--- config.mk ---
export PLATFORM = ihp-sg13g2
export DESIGN_NAME = pwm_decoder
export DESIGN_NICKNAME = d
export VERILOG_FILES = /design/src/rtl/pwm_pkg.sv /design/src/rtl/pwm_sync_filter.sv /design/src/rtl/pwm_decoder.sv
export SDC_FILE = /design/constraint.sdc
export NUM_CORES = 1
export LEC_CHECK = 0
export BUFFER_PORTS_ARGS = -buffer_cell sg13g2_buf_2
export CORE_ASPECT_RATIO = 0.75
export CORE_MARGIN = 20
export CORE_UTILIZATION = 45
export DETAILED_ROUTE_END_ITERATION = 8
export GPL_ROUTABILITY_DRIVEN = 0
export PLACE_DENSITY = 0.69
export SLEW_MARGIN = 25
export SYNTH_ARGS = -nofsm -noshare
export SYNTH_HDL_FRONTEND = slang
export SYNTH_HIERARCHICAL = 1
export SYNTH_SLANG_ARGS = --single-unit
--- constraint.sdc ---
create_clock -name div100_clk -period 1.1 [get_ports div100_clk]
set_input_delay 0.165 -clock div100_clk [delete_from_list [all_inputs] [get_ports div100_clk]]
set_output_delay 0.165 -clock div100_clk [all_outputs]
set_load 0.02 [all_outputs]
--- src/rtl/pwm_pkg.sv ---
// Shared definitions for the PWM decoder: FSM encoding, default sizing and
// the MA drive-pair decode constants.
package pwm_pkg;

  localparam int unsigned CNT_W_DEF   = 16;
  localparam int unsigned TIMEOUT_DEF = 2000;

  localparam logic [1:0] MA_OFF = 2'b00;
  localparam logic [1:0] MA_FWD = 2'b10;
  localparam logic [1:0] MA_REV = 2'b01;
  localparam logic [1:0] MA_BRK = 2'b11;

  typedef enum logic [1:0] {
    IDLE      = 2'd0,
    WAIT_RISE = 2'd1,
    MEAS_HIGH = 2'd2,
    MEAS_LOW  = 2'd3
  } state_t;

  // Both drive codes carry an active PWM high phase; brake and off do not.
  function automatic logic ma_is_pulse(input logic [1:0] ma);
    return (ma == MA_FWD) || (ma == MA_REV);
  endfunction

endpackage

--- src/rtl/pwm_sync_filter.sv ---
// Two-flop synchronizer for the MA pair; when PWM_DEC_FILTER_EN is defined a
// glitch filter follows that passes a value only after 3 identical samples.
module pwm_sync_filter
  import pwm_pkg::*;
(
  input  logic       div100_clk,
  input  logic       s_rst_n,
  input  logic [1:0] ma,
  output logic [1:0] ma_s
);

  logic [1:0] sync1;
  logic [1:0] sync2;

  // NOTE: sequential state uses non-blocking assignments so every flop samples
  // the pre-edge value of its source, which is what makes the chain a chain.
  always_ff @(posedge div100_clk or negedge s_rst_n) begin
    if (!s_rst_n) begin
      sync1 <= MA_OFF;
      sync2 <= MA_OFF;
    end else begin
      sync1 <= ma;
      sync2 <= sync1;
    end
  end

`ifdef PWM_DEC_FILTER_EN
  logic [1:0] hist1;
  logic [1:0] hist2;
  logic [1:0] held;
  logic       stable;

  // The newest sample joins two history taps; accept only when all three agree.
  assign stable = (sync2 == hist1) && (hist1 == hist2);
  assign ma_s   = stable ? sync2 : held;

  always_ff @(posedge div100_clk or negedge s_rst_n) begin
    if (!s_rst_n) begin
      hist1 <= MA_OFF;
      hist2 <= MA_OFF;
      held  <= MA_OFF;
    end else begin
      hist1 <= sync2;
      hist2 <= hist1;
      held  <= ma_s;
    end
  end
`else
  assign ma_s = sync2;
`endif

endmodule

--- src/rtl/pwm_decoder.sv ---
// Decodes a motor-drive PWM pair into direction, enable, duty and period, with
// a sticky stall flag. Optional glitch filter: define PWM_DEC_FILTER_EN.
module pwm_decoder
  import pwm_pkg::*;
#(
  parameter int unsigned TIMEOUT = TIMEOUT_DEF,
  parameter int unsigned CNT_W   = CNT_W_DEF
) (
  input  logic             div100_clk,
  input  logic             s_rst_n,
  input  logic [1:0]       MA,
  input  logic             clr,
  output logic [CNT_W-1:0] duty,
  output logic [CNT_W-1:0] period,
  output logic             valid,
  output logic             direct,
  output logic             active,
  output logic             stall
);

  logic [1:0]       ma_s;
  logic             en_r;
  logic             pulse_r;
  logic             pulse_q;
  logic             dir_r;
  logic             dir_q;
  logic             ma_off;
  logic             rise;
  logic             fall;
  logic             dir_change;

  state_t           state;
  state_t           state_next;
  logic [CNT_W-1:0] cnt;
  logic [CNT_W-1:0] cnt_next;
  logic [CNT_W-1:0] cnt_inc;
  logic [CNT_W-1:0] high_time;
  logic [CNT_W-1:0] high_next;
  logic             load;
  logic             timeout;

  pwm_sync_filter u_sync (
    .div100_clk (div100_clk),
    .s_rst_n    (s_rst_n),
    .ma         (MA),
    .ma_s       (ma_s)
  );

  // Decode register: the third cycle of MA-to-pulse latency.
  always_ff @(posedge div100_clk or negedge s_rst_n) begin
    if (!s_rst_n) begin
      en_r    <= 1'b0;
      pulse_r <= 1'b0;
      pulse_q <= 1'b0;
      dir_r   <= 1'b0;
      dir_q   <= 1'b0;
    end else begin
      en_r    <= (ma_s != MA_OFF);
      pulse_r <= ma_is_pulse(ma_s);
      pulse_q <= pulse_r;
      dir_q   <= dir_r;
      if (ma_s == MA_FWD)      dir_r <= 1'b1;
      else if (ma_s == MA_REV) dir_r <= 1'b0;
    end
  end

  // Disable acts straight off the decoder input so IDLE and the zeroed
  // outputs land on the same edge as active falling.
  assign ma_off     = (ma_s == MA_OFF);
  assign rise       = pulse_r & ~pulse_q;
  assign fall       = ~pulse_r & pulse_q;
  assign dir_change = dir_r ^ dir_q;
  assign cnt_inc    = (&cnt) ? cnt : cnt + 1'b1;

  assign direct = dir_r;
  assign active = en_r;

  always_ff @(posedge div100_clk or negedge s_rst_n) begin
    if (!s_rst_n) begin
      state     <= IDLE;
      cnt       <= '0;
      high_time <= '0;
    end else begin
      state     <= state_next;
      cnt       <= cnt_next;
      high_time <= high_next;
    end
  end

  // NOTE: every signal driven here gets a default first, so no path through
  // the case can leave one unassigned and infer a latch.
  always_comb begin
    state_next = state;
    cnt_next   = cnt;
    high_next  = high_time;
    load       = 1'b0;
    timeout    = 1'b0;

    if (ma_off) begin
      state_next = IDLE;
      cnt_next   = '0;
    end else begin
      unique case (state)
        IDLE: begin
          cnt_next = '0;
          if (en_r) state_next = WAIT_RISE;
        end
        WAIT_RISE: begin
          if (!dir_change && rise) begin
            cnt_next   = '0;
            state_next = MEAS_HIGH;
          end
        end
        MEAS_HIGH: begin
          cnt_next = cnt_inc;
          if (dir_change) begin
            state_next = WAIT_RISE;
          end else if (fall) begin
            high_next  = cnt_inc;
            state_next = MEAS_LOW;
          end else if (32'(cnt_inc) >= TIMEOUT) begin
            timeout    = 1'b1;
            state_next = WAIT_RISE;
          end
        end
        MEAS_LOW: begin
          cnt_next = cnt_inc;
          if (dir_change) begin
            state_next = WAIT_RISE;
          end else if (rise) begin
            load       = 1'b1;
            cnt_next   = '0;
            state_next = MEAS_HIGH;
          end else if (32'(cnt_inc) >= TIMEOUT) begin
            timeout    = 1'b1;
            state_next = WAIT_RISE;
          end
        end
        default: state_next = IDLE;
      endcase
    end
  end

  // clr outranks a same-cycle load; a later load never clears stall.
  always_ff @(posedge div100_clk or negedge s_rst_n) begin
    if (!s_rst_n) begin
      duty   <= '0;
      period <= '0;
      valid  <= 1'b0;
      stall  <= 1'b0;
    end else begin
      valid <= 1'b0;
      if (clr) begin
        duty   <= '0;
        period <= '0;
        stall  <= 1'b0;
      end else if (ma_off) begin
        duty   <= '0;
        period <= '0;
      end else begin
        if (load) begin
          duty   <= high_time;
          period <= cnt_inc;
          valid  <= 1'b1;
        end
        if (timeout) stall <= 1'b1;
      end
    end
  end

endmodule

---- After elaboration in Yosys (flattened, before gate mapping) ----
Index checks and enable logic that the tools add are counted.
word-level totals
  output and inout port bits .............. 36
  register bits ........................... 77
  word-level logic and storage cells ...... 84
cells by class
  reduce and logical (&&, ||, !) cells .... 13
  order comparisons ....................... 1
  add/sub/neg operators ................... 1
  equality and inequality tests ........... 8
  bitwise operators ....................... 7
  muxes and demuxes ....................... 40
operator list
  cell                                                                  number
  2-to-1 mux 16 bit                                                     11
  one-hot mux 16 bit (4 select lines)                                   1
  2-to-1 mux 1 bit                                                      18
  adder 16 x 1 -> 16 bit (second input constant)                        1
  greater-or-equal comparator 16 x 11 -> 1 bit (second input constant)  1
  2-to-1 mux 2 bit                                                      8
  AND reduction 16 bit                                                  1
  one-hot mux 2 bit (4 select lines)                                    1
  equality test 2 bit (second input constant)                           3
  inequality test 3 bit (second input constant)                         2
  nonzero test 2 bit                                                    3
  equality test 2 x 1 -> 1 bit (second input constant)                  2
  zero test 2 bit                                                       2
  NOT 1 bit                                                             4
  AND reduction 2 bit                                                   2
  AND reduction 4 bit                                                   1
  nonzero test 3 bit                                                    1
  bitwise AND 1 bit                                                     2
  inequality test 2 bit (second input constant)                         1
  one-hot mux 1 bit (2 select lines)                                    1
  logical AND 1 bit                                                     1
  zero test 1 bit                                                       1
  logical OR 1 bit                                                      1
  bitwise XOR 1 bit                                                     1

---- Longest topological paths before layout ----
Gate-level depths: netlist of the first run.
  word-level depth ........................ 11
  gate-level depth with buffers ........... 8

---- Hierarchy ----
The synthesis of the first run kept the hierarchy.
by module, submodules not included
  module           cells each  sequential area each (µm²)  times used  area each (µm²)
  pwm_decoder      350         3576.2                      1           6093.9
  pwm_sync_filter  4           196.0                       1           196.0

---- Worst setup path before layout of the first run ----
No wires, ideal clock.
  path type ............................... reg-to-reg
  start ................................... reg dir_r (netlist: direct)
  end ..................................... reg duty[0]
  path buffers ............................ 1
  setup slack ............................. -0.091 ns
  data required time ...................... 0.983 ns
  stages on the path, launching flop included .. 8
  clock period less this slack ............ 1.191 ns
  arrival ................................. 1.075 ns
  path through ............................ dfrbpq_1 xnor2_1 nand3_1 or3_1 inv_4 buf_8 a22oi_1 inv_1
between the ends
  word-level cells in the longest chain between the ends .. 5
RTL lines
  item                          line                source
  start, declared               pwm_decoder.sv:25   logic dir_r;
  start signal, assigned        pwm_decoder.sv:55   dir_r <= 1'b0;
  start signal, assigned        pwm_decoder.sv:62   if (ma_s == MA_FWD) dir_r <= 1'b1;
  start signal, assigned        pwm_decoder.sv:63   else if (ma_s == MA_REV) dir_r <= 1'b0;
  bitwise XOR 1 bit             pwm_decoder.sv:72   assign dir_change = dir_r ^ dir_q;
  2-to-1 mux 1 bit              pwm_decoder.sv:128  if (dir_change) begin
  2-to-1 mux 1 bit              pwm_decoder.sv:103  unique case (state)
  2-to-1 mux 1 bit              pwm_decoder.sv:99   if (ma_off) begin
  nonzero test 3 bit (no line)  -
  end signal, assigned          pwm_decoder.sv:162  duty <= high_time;
  end, declared                 pwm_decoder.sv:13   output logic [CNT_W-1:0] duty,
Every way passes these cells.
A chain may end at the register's enable or synchronous reset.

---- Worst setup path after layout of the first run ----
  start ................................... reg cnt[0]
  end ..................................... reg period[7]
between the ends
  word-level cells in the longest chain between the ends .. 5
  elaborated cells between the ends (all ways) .. 6
RTL lines
  item                                                                   line                source
  start, declared                                                        pwm_decoder.sv:34   logic [CNT_W-1:0] cnt;
  start signal, assigned                                                 pwm_decoder.sv:85   cnt <= cnt_next;
  adder 16 x 1 -> 16 bit / AND reduction 16 bit (equally long branches)  pwm_decoder.sv:73   assign cnt_inc = (&cnt) ? cnt : cnt + 1'b1;
  2-to-1 mux 16 bit *                                                    pwm_decoder.sv:73
  2-to-1 mux 16 bit *                                                    pwm_decoder.sv:161  if (load) begin
  2-to-1 mux 16 bit *                                                    pwm_decoder.sv:157  end else if (ma_off) begin
  2-to-1 mux 16 bit *                                                    pwm_decoder.sv:153  if (clr) begin
  end signal, assigned                                                   pwm_decoder.sv:163  period <= cnt_inc;
  end, declared                                                          pwm_decoder.sv:14   output logic [CNT_W-1:0] period,
Every way passes the cells marked *; elsewhere a longest branch is shown, timed or not. The select of a mux whose other input is x is not followed.

==> flow_summary.ini, run 1 <==
[setup_path]
critical_path_class = reg -> reg
rr_worst_depth = 7
worstPathMaxFanout = 4
timing.rr.start = cnt[0]
critPathCaptureType = register
reg2reg_to = period[7]
cp.required_ns = 1.31
cp.arrival_ns = 1.38
start_kind = register
r2r_slack_ns = -0.07

[clocking]
insertion_delay_ns = 0.33
tritoncts = done
clockBufferDepth = 2
cts_root_buf = buf_4
htree_num_levels = 4
numCtsBuffers = 17
cts.clk_slew.worst_paths_ns = 0.03
clock_sinks = 77

[global_routing]
first_global_vias = 3217
grt_max_degree = 17
grt_use_total_pct = 6.72
grt_pass1_wl_um = 19400
grt-ovfl-total = 0
antenna_found_initial = 0

[floorplan]
die_height_um = 142
ios = 41
core_mm2 = 0.0134
tap_cells = 0
rows = 26
die_area_mm2 = 0.0251
dieWidth_um = 177
start_util_pct = 47.0

[finish]
final_layout_size_suffix_gt1_share_pct = 28.3
finalInstanceArea_mm2 = 0.00832
fin_nets = 515
antenna_cells = 0
layout_commonest_cell = buf_1
area_growth_pct = 32.2
final_cell_mix = buf_1 (74), dfrbpq_1 (68), buf_2 (66), o21ai_1 (53), inv_1 (37)

[route]
drt_pre_antenna_iters = 4
drc = 0
drt_wl_total_um = 12700
ant_nets = 0
viasPerCell = 5.92
drt_first_iter_violations = 108
dr_total_vias = 3098
wire_per_inst_um = 24.3

[synth]
ys_types = 31
synth_top_cell_by_area = dfrbpq_1
synth.area.top_cells = dfrbpq_1 (60%), o21ai_1 (7.6%), nand2_1 (4.8%), a21oi_1 (3.6%), a22oi_1 (3.1%)
synth_area_per_cell_um2 = 17.8
syn_area_mm2 = 0.00629
synth_warnings = 4
synth_ff_type = dfrbpq_1
synth_nets = 359
synth_seq_cells = 77
yosysTopAreaCellShare_pct = 60.0
synthCells = 354
yosysSeqAreaShare_pct = 60.0

[sta]
fin_ws_ns = -0.0668
drv_fanout = 1
finalCriticalPeriod_ns = 1.17
post-route-period-util_pct = 106
finalHoldViolCount = 0
rsz0062_at_grt = yes
finalSetupTns_ns = -1.14
clock.fmax_mhz = 857
worst_slew_pin_slew_ns = 0.209
relSlewSlack_pct = 91.7
finClkSkew_ns = 0.00669
final_max_slew_viol_count = 0
finalSetupViolCount = 37

[run_status]
violations = fanout limit, setup timing
outcome = complete, but fails checks

[power_and_ir_drop]
p_leak_nw = 373
p_per_area_mw_per_mm2 = 771
peakVddDrop_mv = 10.8

[place]
place_hpwl_um = 8960
portBuffers = 40
dpl_cell_area_mm2 = 0.00726

[worst_hold_path]
worstHoldPathType = in -> async

[job]
maxCapViolCount = 0
-- through the flow --
step / hold WS, ns / setup WS, ns / power (mW) / util (%) / cells
floorplan: 0.184 / -0.0285 / 4.16 / - / 354
global placement: 0.185 / -0.0513 / 4.37 / 54.2 / 464
detailed placement: 0.185 / -0.0672 / 4.38 / 54.2 / 464
CTS: 0.0613 / -0.0415 / 6.39 / 59.3 / 506
global route: 0.0567 / -0.133 / 6.62 / 62.1 / 523
finish: 0.0774 / -0.0668 / 6.41 / 62.1 / 523
-- layer usage --
metal	GRT usage (%)	part of all wire, %	wire (um)
Metal3	11.4	44	5590
Metal5	0	0	0
Metal2	16.1	53	6760
Metal4	0	2.8	359
-- synthesized netlist by cell type, types with 4 or more instances --
| cell | n |
|---|---|
| a21o_1 | 5 |
| a21oi_1 | 25 |
| a22oi_1 | 18 |
| and2_1 | 8 |
| buf_1 | 6 |
| buf_2 | 5 |
| dfrbpq_1 | 77 |
| inv_1 | 34 |
| mux2_1 | 6 |
| nand2_1 | 42 |
| nand3_1 | 6 |
| nand4_1 | 5 |
| nor2_1 | 15 |
| nor2b_1 | 6 |
| nor3_1 | 10 |
| nor4_1 | 5 |
| o21ai_1 | 53 |
| or2_1 | 4 |
| or3_1 | 5 |
-- worst max path at each step --
stage                      start  cells past startpoint    endpoint  slack (ns)
after floorplan           direct                      7     duty[0]       -0.03
after global placement    cnt[1]                      6  period[12]       -0.05
after detailed placement  cnt[1]                      6  period[10]       -0.07
after CTS                 cnt[0]                      6   period[7]       -0.04
after global routing      cnt[3]                      7   period[7]       -0.13
final                     cnt[0]                      7   period[7]       -0.07
-- layout make-up --
cell class	instances	area, um2
clock inverter	3	16.3
fill	694	5080
timing repair buffer	152	1520
clock buffer	29	479
sequential	77	3790
multi-input combinational	227	2320
inverter	35	196
-- logic make-up after synthesis --
logic type | Yosys count | synth area share, %
muxes | 6 | 1.73
DFF | 77 | 60.0
AOI/OAI and AO/OA | 102 | 15.6
and+or+nand+nor | 116 | 16.1
xor gates and xnor gates | 3 | 0.692
buffers and inverters | 50 | 5.88
-- where the power goes --
group          internal [mW]  switching, mW
clock network           1.23          0.774
registers               3.86         0.0467
logic                  0.218          0.285
-- registers in the layout, summed over array words and instances, names as in the netlist --
| name | flops |
|---|---|
| valid | 1 |
| pulse_q | 1 |
| cnt | 16 |
| period | 16 |
| dir_q | 1 |
| duty | 16 |
| active | 1 |
| high_time | 16 |
| u_sync/ma_s | 2 |
| pulse_r | 1 |
| direct | 1 |
| stall | 1 |
| state | 2 |
| u_sync/sync1 | 2 |
-- worst max-delay path, cell delays in order (launching register included) --
cell and delay, ns:
dfrbpq_2 0.19, nand4_1 0.11, buf_2 0.11, or3_1 0.16
nor2_2 0.09, buf_1 0.09, or3_1 0.14, a21o_1 0.14
-- repair_timing --
action | 4_1_cts | 5_1_grt
pin swaps | 14 | 37
hold buffers | 3 | 0
endpoints found under the setup margin | 48 | 66
setup buffers | 7 | 19
endpoints found under the hold margin | 3 | 0
gates resized for setup | 14 | 49
No activity file was read; power rests on OpenSTA's default activity.
==> run 2: changes to the inputs <==
--- a/config.mk
+++ b/config.mk
@@ -6,7 +6,6 @@
 export NUM_CORES = 1
 export LEC_CHECK = 0
 export BUFFER_PORTS_ARGS = -buffer_cell sg13g2_buf_2
-export CORE_ASPECT_RATIO = 0.75
 export CORE_MARGIN = 20
 export CORE_UTILIZATION = 45
 export DETAILED_ROUTE_END_ITERATION = 8
==> run 2 against run 1 <==
  * The flow still finishes with violations (fanout limit, setup timing)
  * Worst hold slack worse by 0.024 ns
  * Maximum frequency down 4.8%
  * Via count up 5.5%
  * Cell area up 2.7%
  * Sequential power about the same
  * Sequential cell count unchanged
  * Setup slack worse by 0.059 ns
  * Critical path depth up 2
  * Combinational power down 5.4%
  * Non-clock buffer count up 27
  * Global-route usage up 0.29 points
  * Power down 0.72%
  * Critical path type unchanged
  * Largest cell class unchanged
  * Largest power group unchanged
==> flow_summary.ini, run 2 (synthesis gave the netlist of run 1 again) <==
[global_routing]
grt_use_total_pct = 7.01
antenna_found_initial = 0
grt_max_degree = 17
grt_pass1_wl_um = 19700
grt-ovfl-total = 0
first_global_vias = 3159

[floorplan]
tap_cells = 0
rows = 30
ios = 41
die_area_mm2 = 0.0250
start_util_pct = 47.2
core_mm2 = 0.0133
die_height_um = 158
dieWidth_um = 158

[clocking]
tritoncts = done
cts_root_buf = buf_4
cts.clk_slew.worst_paths_ns = 0.03
clock_sinks = 77
clockBufferDepth = 2
htree_num_levels = 4
numCtsBuffers = 17
insertion_delay_ns = 0.34

[route]
wire_per_inst_um = 23.8
drc = 0
drt_pre_antenna_iters = 4
drt_first_iter_violations = 267
drt_wl_total_um = 13100
viasPerCell = 5.94
ant_nets = 0
dr_total_vias = 3267

[setup_path]
start_kind = register
startpoint = cnt[1]
critPathCaptureType = register
critical_path_class = reg -> reg
timing.rr.start = cnt[1]
cp.required_ns = 1.30
cp.arrival_ns = 1.43
worstPathMaxFanout = 5

[sta]
finalSetupViolCount = 41
rsz0062_at_grt = yes
fin_ws_ns = -0.126
relSlewSlack_pct = 92.4
drv_fanout = 1
finClkSkew_ns = 0.00944
finalCriticalPeriod_ns = 1.23
final_max_slew_viol_count = 0
post-route-period-util_pct = 111
worst_slew_pin_slew_ns = 0.192
clock.fmax_mhz = 816
finalHoldViolCount = 0

[finish]
layout_commonest_cell = buf_1
final_layout_size_suffix_gt1_share_pct = 28.2
register_area_mm2 = 0.00378
num-fill-cells = 643
final_cell_mix = buf_1 (95), buf_2 (75), dfrbpq_1 (71), o21ai_1 (53), inv_1 (37)
area_growth_pct = 35.8
postLayoutCoreUtil_pct = 64.1
multiInputGateArea_mm2 = 0.00233
fin_nets = 542
antenna_cells = 0

[power_and_ir_drop]
pwr-share-comb_pct = 7.5
clock_power_share_pct = 31.2
seq_power_share_pct = 61.4
p_per_area_mw_per_mm2 = 745
power.switching_mw = 1.08
internal_power_mw = 5.28
p_leak_nw = 365
peakVddDrop_mv = 8.65
switching_share_pct = 17.0

[run_status]
violations = fanout limit, setup timing
outcome = complete, but fails checks

[job]
maxCapViolCount = 0

[worst_hold_path]
worstHoldPathType = in -> async

[place]
portBuffers = 40
place_hpwl_um = 9180
dpl_worst_slack_ns = -0.0724
[run 2: cell count changes in the layout (fill, tap and decap cells not counted), moves of 3 or more]
cell / previous run / this run
buf_2: 66 / 75
buf_1: 74 / 95
dfrbpq_1: 68 / 71
nor2_2: 5 / 8
buf_4: 9 / 6
dfrbpq_2: 9 / 6
nor2_1: 11 / 8
[run 2: metrics by stage]
step | TNS [ns] | hold slack [ns] | cells | power, mW | instance area (um2)
final | -2.05 | 0.0535 | 550 | 6.37 | 8540
after global routing | -5.39 | 0.0392 | 550 | 6.57 | 8540
after CTS | -0.432 | 0.0393 | 528 | 6.38 | 8150
after detailed placement | -1.05 | 0.186 | 473 | 4.36 | 7300
after global placement | -0.247 | 0.185 | 473 | 4.35 | 7300
after floorplan | -0.581 | 0.184 | 354 | 4.16 | 6300
[run 2: path summary, 6_finish.rpt]
path	end	slack, ns	cells past startpoint
setup / recovery	cnt[9]	-0.13	9
hold / removal	u_sync/sync1[1]	0.05	1
setup reg to reg	cnt[9]	-0.13	9
hold reg to reg	u_sync/ma_s[1]	0.19	0
max in group asynchronous	cnt[2]	0.69	3
min in group div100_clk	u_sync/ma_s[1]	0.19	0
[run 2: power groups by stage]
stage	logic [mW]	registers, mW	clock network (mW)
floorplan	0.216	3.94	0
global placement	0.411	3.94	0
detailed placement	0.419	3.94	0
CTS	0.448	3.90	2.03
global route	0.524	3.91	2.14
finish	0.476	3.91	1.98
[run 2: cell type report]
| cell class | count | share of cell area [%] |
|---|---|---|
| inverter | 35 | 2.38 |
| clock inverter | 3 | 0.191 |
| clock buffer | 29 | 5.61 |
| timing repair buffer | 179 | 20.3 |
| sequential | 77 | 44.3 |
| multi-input combinational | 227 | 27.3 |
[run 2: worst max-delay path: stages, from the launching register on]
cell      delay (ns)
dfrbpq_2        0.18
nand4_1         0.14
buf_2           0.14
buf_1           0.09
buf_2           0.09
or3_1           0.18
buf_1           0.10
nor2_2          0.05
o21ai_1         0.06
o21ai_1         0.05
[run 2: timing repair]
| action | 4_1_cts | 5_1_grt |
|---|---|---|
| pin swaps | 30 | 33 |
| endpoints found under the setup margin | 46 | 65 |
| hold buffers | 3 | 0 |
| setup buffers | 22 | 23 |
| resized for setup | 22 | 41 |
| hold endpoints to repair | 3 | 0 |
[run 2: per-layer routing]
layer / vias up / wire length, um / track usage [%]
Metal1: 1664 / - / -
Metal2: 1488 / 6940 / 17.9
Metal3: 115 / 5540 / 10.9
Metal4: 0 / 619 / 0
Metal5: - / 0 / 0
==> run 3: changes to the inputs <==
--- a/config.mk
+++ b/config.mk
@@ -5,6 +5,7 @@
 export SDC_FILE = /design/constraint.sdc
 export NUM_CORES = 1
 export LEC_CHECK = 0
+export ABC_AREA = 1
 export BUFFER_PORTS_ARGS = -buffer_cell sg13g2_buf_2
 export CORE_MARGIN = 20
 export CORE_UTILIZATION = 45
==> run 3 against run 2 <==
  * The flow still finishes with violations (fanout limit, setup timing)
  * Register-to-register slack worse by 0.55 ns
  * Count of clock-buffer cells in the layout is 1 lower
  * Sequential power is 3% higher
  * Die area is 1.7% lower
  * Core utilization is 0.23 points higher
  * Global-route usage is 0.35 points lower
  * First-iteration DRC count is 51% lower
  * Maximum frequency is 31% lower
  * Via count is 8.2% lower
  * Routed wire length is 8.8% lower
  * Setup slack worse by 0.55 ns
  * Cell count is 0.55% lower
  * Largest cell class unchanged
==> flow_summary.ini, run 3 <==
[run_status]
outcome = complete, but fails checks
violations = fanout limit, setup timing

[synth]
synth_area_per_cell_um2 = 16.5
synth_warnings = 4
synth_seq_cells = 77
ys_types = 22
synth.area.top_cells = dfrbpq_1 (61%), nand2_1 (10%), o21ai_1 (9.9%), inv_1 (5.1%), nor2_1 (1.9%)
yosysMostFrequentCell = nand2_1
syn_area_mm2 = 0.00615
synth_ff_type = dfrbpq_1
yosysSeqAreaShare_pct = 61.4
synth_top_cell_by_area = dfrbpq_1
yosysTopAreaCellShare_pct = 61.4
synthCells = 373
synth_nets = 378
yosys-top-cells-count = nand2_1 (86), dfrbpq_1 (77), o21ai_1 (67)

[sta]
finalSetupTns_ns = -26.60
finClkSkew_ns = 0.0134
clock.fmax_mhz = 564
rsz0062_at_grt = yes
final_max_slew_viol_count = 0
finalCriticalPeriod_ns = 1.77
fin_ws_ns = -0.673
post-route-period-util_pct = 161
finalHoldViolCount = 0
drv_fanout = 1
worst_slew_pin_slew_ns = 0.218
finalSetupViolCount = 57
relSlewSlack_pct = 91.3

[clocking]
clock_sinks = 77
insertion_delay_ns = 0.34
cts.clk_slew.worst_paths_ns = 0.03
cts_root_buf = buf_4
clockBufferDepth = 2
tritoncts = done
htree_num_levels = 4
numCtsBuffers = 17

[power_and_ir_drop]
totalPowerFinal_mw = 6.69
peakVddDrop_mv = 8.97
p_per_area_mw_per_mm2 = 787
p_leak_nw = 365

[worst_hold_path]
worstHoldPathType = in -> async

[floorplan]
core_mm2 = 0.0132
ios = 41
dieWidth_um = 157
rows = 30
die_area_mm2 = 0.0246
die_height_um = 157
start_util_pct = 46.5
tap_cells = 0

[route]
drt_first_iter_violations = 132
wl_metal3_um = 4810
wire_per_inst_um = 21.8
viasPerCell = 5.48
dr_total_vias = 2999
drt_wl_total_um = 11900
drt_pre_antenna_iters = 4
wl_metal2_um = 6700
drc = 0
ant_nets = 0
routed-wl-metal4_um = 426

[finish]
layout_commonest_cell = buf_1
final_layout_size_suffix_gt1_share_pct = 30.0
area_growth_pct = 38.4
postLayoutCoreUtil_pct = 64.3
antenna_cells = 0
final_cell_mix = buf_1 (87), dfrbpq_1 (73), o21ai_1 (67), inv_1 (56), buf_2 (50)
finalInstanceArea_mm2 = 0.00850
num-fill-cells = 633
fin_nets = 540

[setup_path]
cp.required_ns = 1.32
critPathCaptureType = register
timing.rr.start = cnt[0]
rr_worst_depth = 14
critical_path_class = reg -> reg
startpoint = cnt[0]
start_kind = register
r2r_slack_ns = -0.67
cp.arrival_ns = 1.99
worstPathMaxFanout = 3
worstSetupEndpoint = state[0]
reg2reg_to = state[0]

[global_routing]
grt_busiest_layer = Metal2
grt-ovfl-total = 0
antenna_found_initial = 0
metal4_usage_pct = 0.113
grt_use_total_pct = 6.66
grt_max_degree = 17
grt.metal2_usage_pct = 17.7
grt_pass1_wl_um = 18500
use_metal3_pct = 9.77
first_global_vias = 2969

[place]
dpl_cell_area_mm2 = 0.00738
place_hpwl_um = 8540
portBuffers = 40

[job]
maxCapViolCount = 0
==> run 3: logic make-up (layout without fill, tap and decap cells) <==
group	count (synthesis)	in the layout	share of synthesized area (%)
compound gates	79	79	11.8
xor+xnor	6	6	1.42
buf+inv	73	247	6.91
flops	77	77	61.4
mux	3	3	0.886
simple gates	135	135	17.6
==> run 3: final cells by class <==
type	instances	area (um2)	area share [%]
sequential	77	3780	44.5
clock buffer	28	472	5.55
multi-input combinational	223	2150	25.3
clock inverter	3	16.3	0.192
timing repair buffer	156	1730	20.3
inverter	60	354	4.16
==> run 3: critical path: stages, from the launching register on <==
cell      delay [ns]
dfrbpq_2        0.19
nand2_2         0.06
nor3_2          0.09
nand4_1         0.19
nor3_2          0.14
nand3_1         0.13
nor2_2          0.08
nand3_1         0.15
nand2_1         0.09
nand2_2         0.06
nand2b_1        0.11
nor2_2          0.08
nand2_2         0.09
o21ai_1         0.13
nand2_1         0.07
==> run 3: power by group <==
group / internal, mW / switching, mW
logic: 0.312 / 0.390
clock network: 1.22 / 0.753
registers: 3.97 / 0.0538
==> run 3: worst min-delay path by stage <==
stage | startpoint | endpoint | depth (start not counted)
6_report | s_rst_n | active | 1
5_1_grt | s_rst_n | active | 1
4_1_cts | s_rst_n | active | 1
3_5_place_dp | u_sync/sync1[0] | u_sync/ma_s[0] | 0
3_3_place_gp | u_sync/sync1[1] | u_sync/ma_s[1] | 0
2_1_floorplan | u_sync/sync1[0] | u_sync/ma_s[0] | 0
==> run 3: stage by stage <==
stage,instances,hold WS (ns),worst slack [ns]
2_1_floorplan,373,0.184,-0.693
5_1_grt,547,0.0335,-0.847
3_5_place_dp,500,0.189,-0.635
4_1_cts,544,0.0627,-0.619
3_3_place_gp,500,0.184,-0.516
6_report,547,0.0716,-0.673
==> run 3: timing repair <==
item	in CTS	in global routing
setup buffers	13	7
hold endpoints to repair	3	0
resized for setup	53	35
setup endpoints to repair	67	68
hold buffers	3	0
pin swaps	5	7
==> run 3: per-layer routing <==
| metal | vias up | share of wire [%] |
|---|---|---|
| Metal5 | - | 0 |
| Metal4 | 0 | 3.6 |
| Metal3 | 77 | 40 |
| Metal2 | 1340 | 56 |
| Metal1 | 1582 | - |
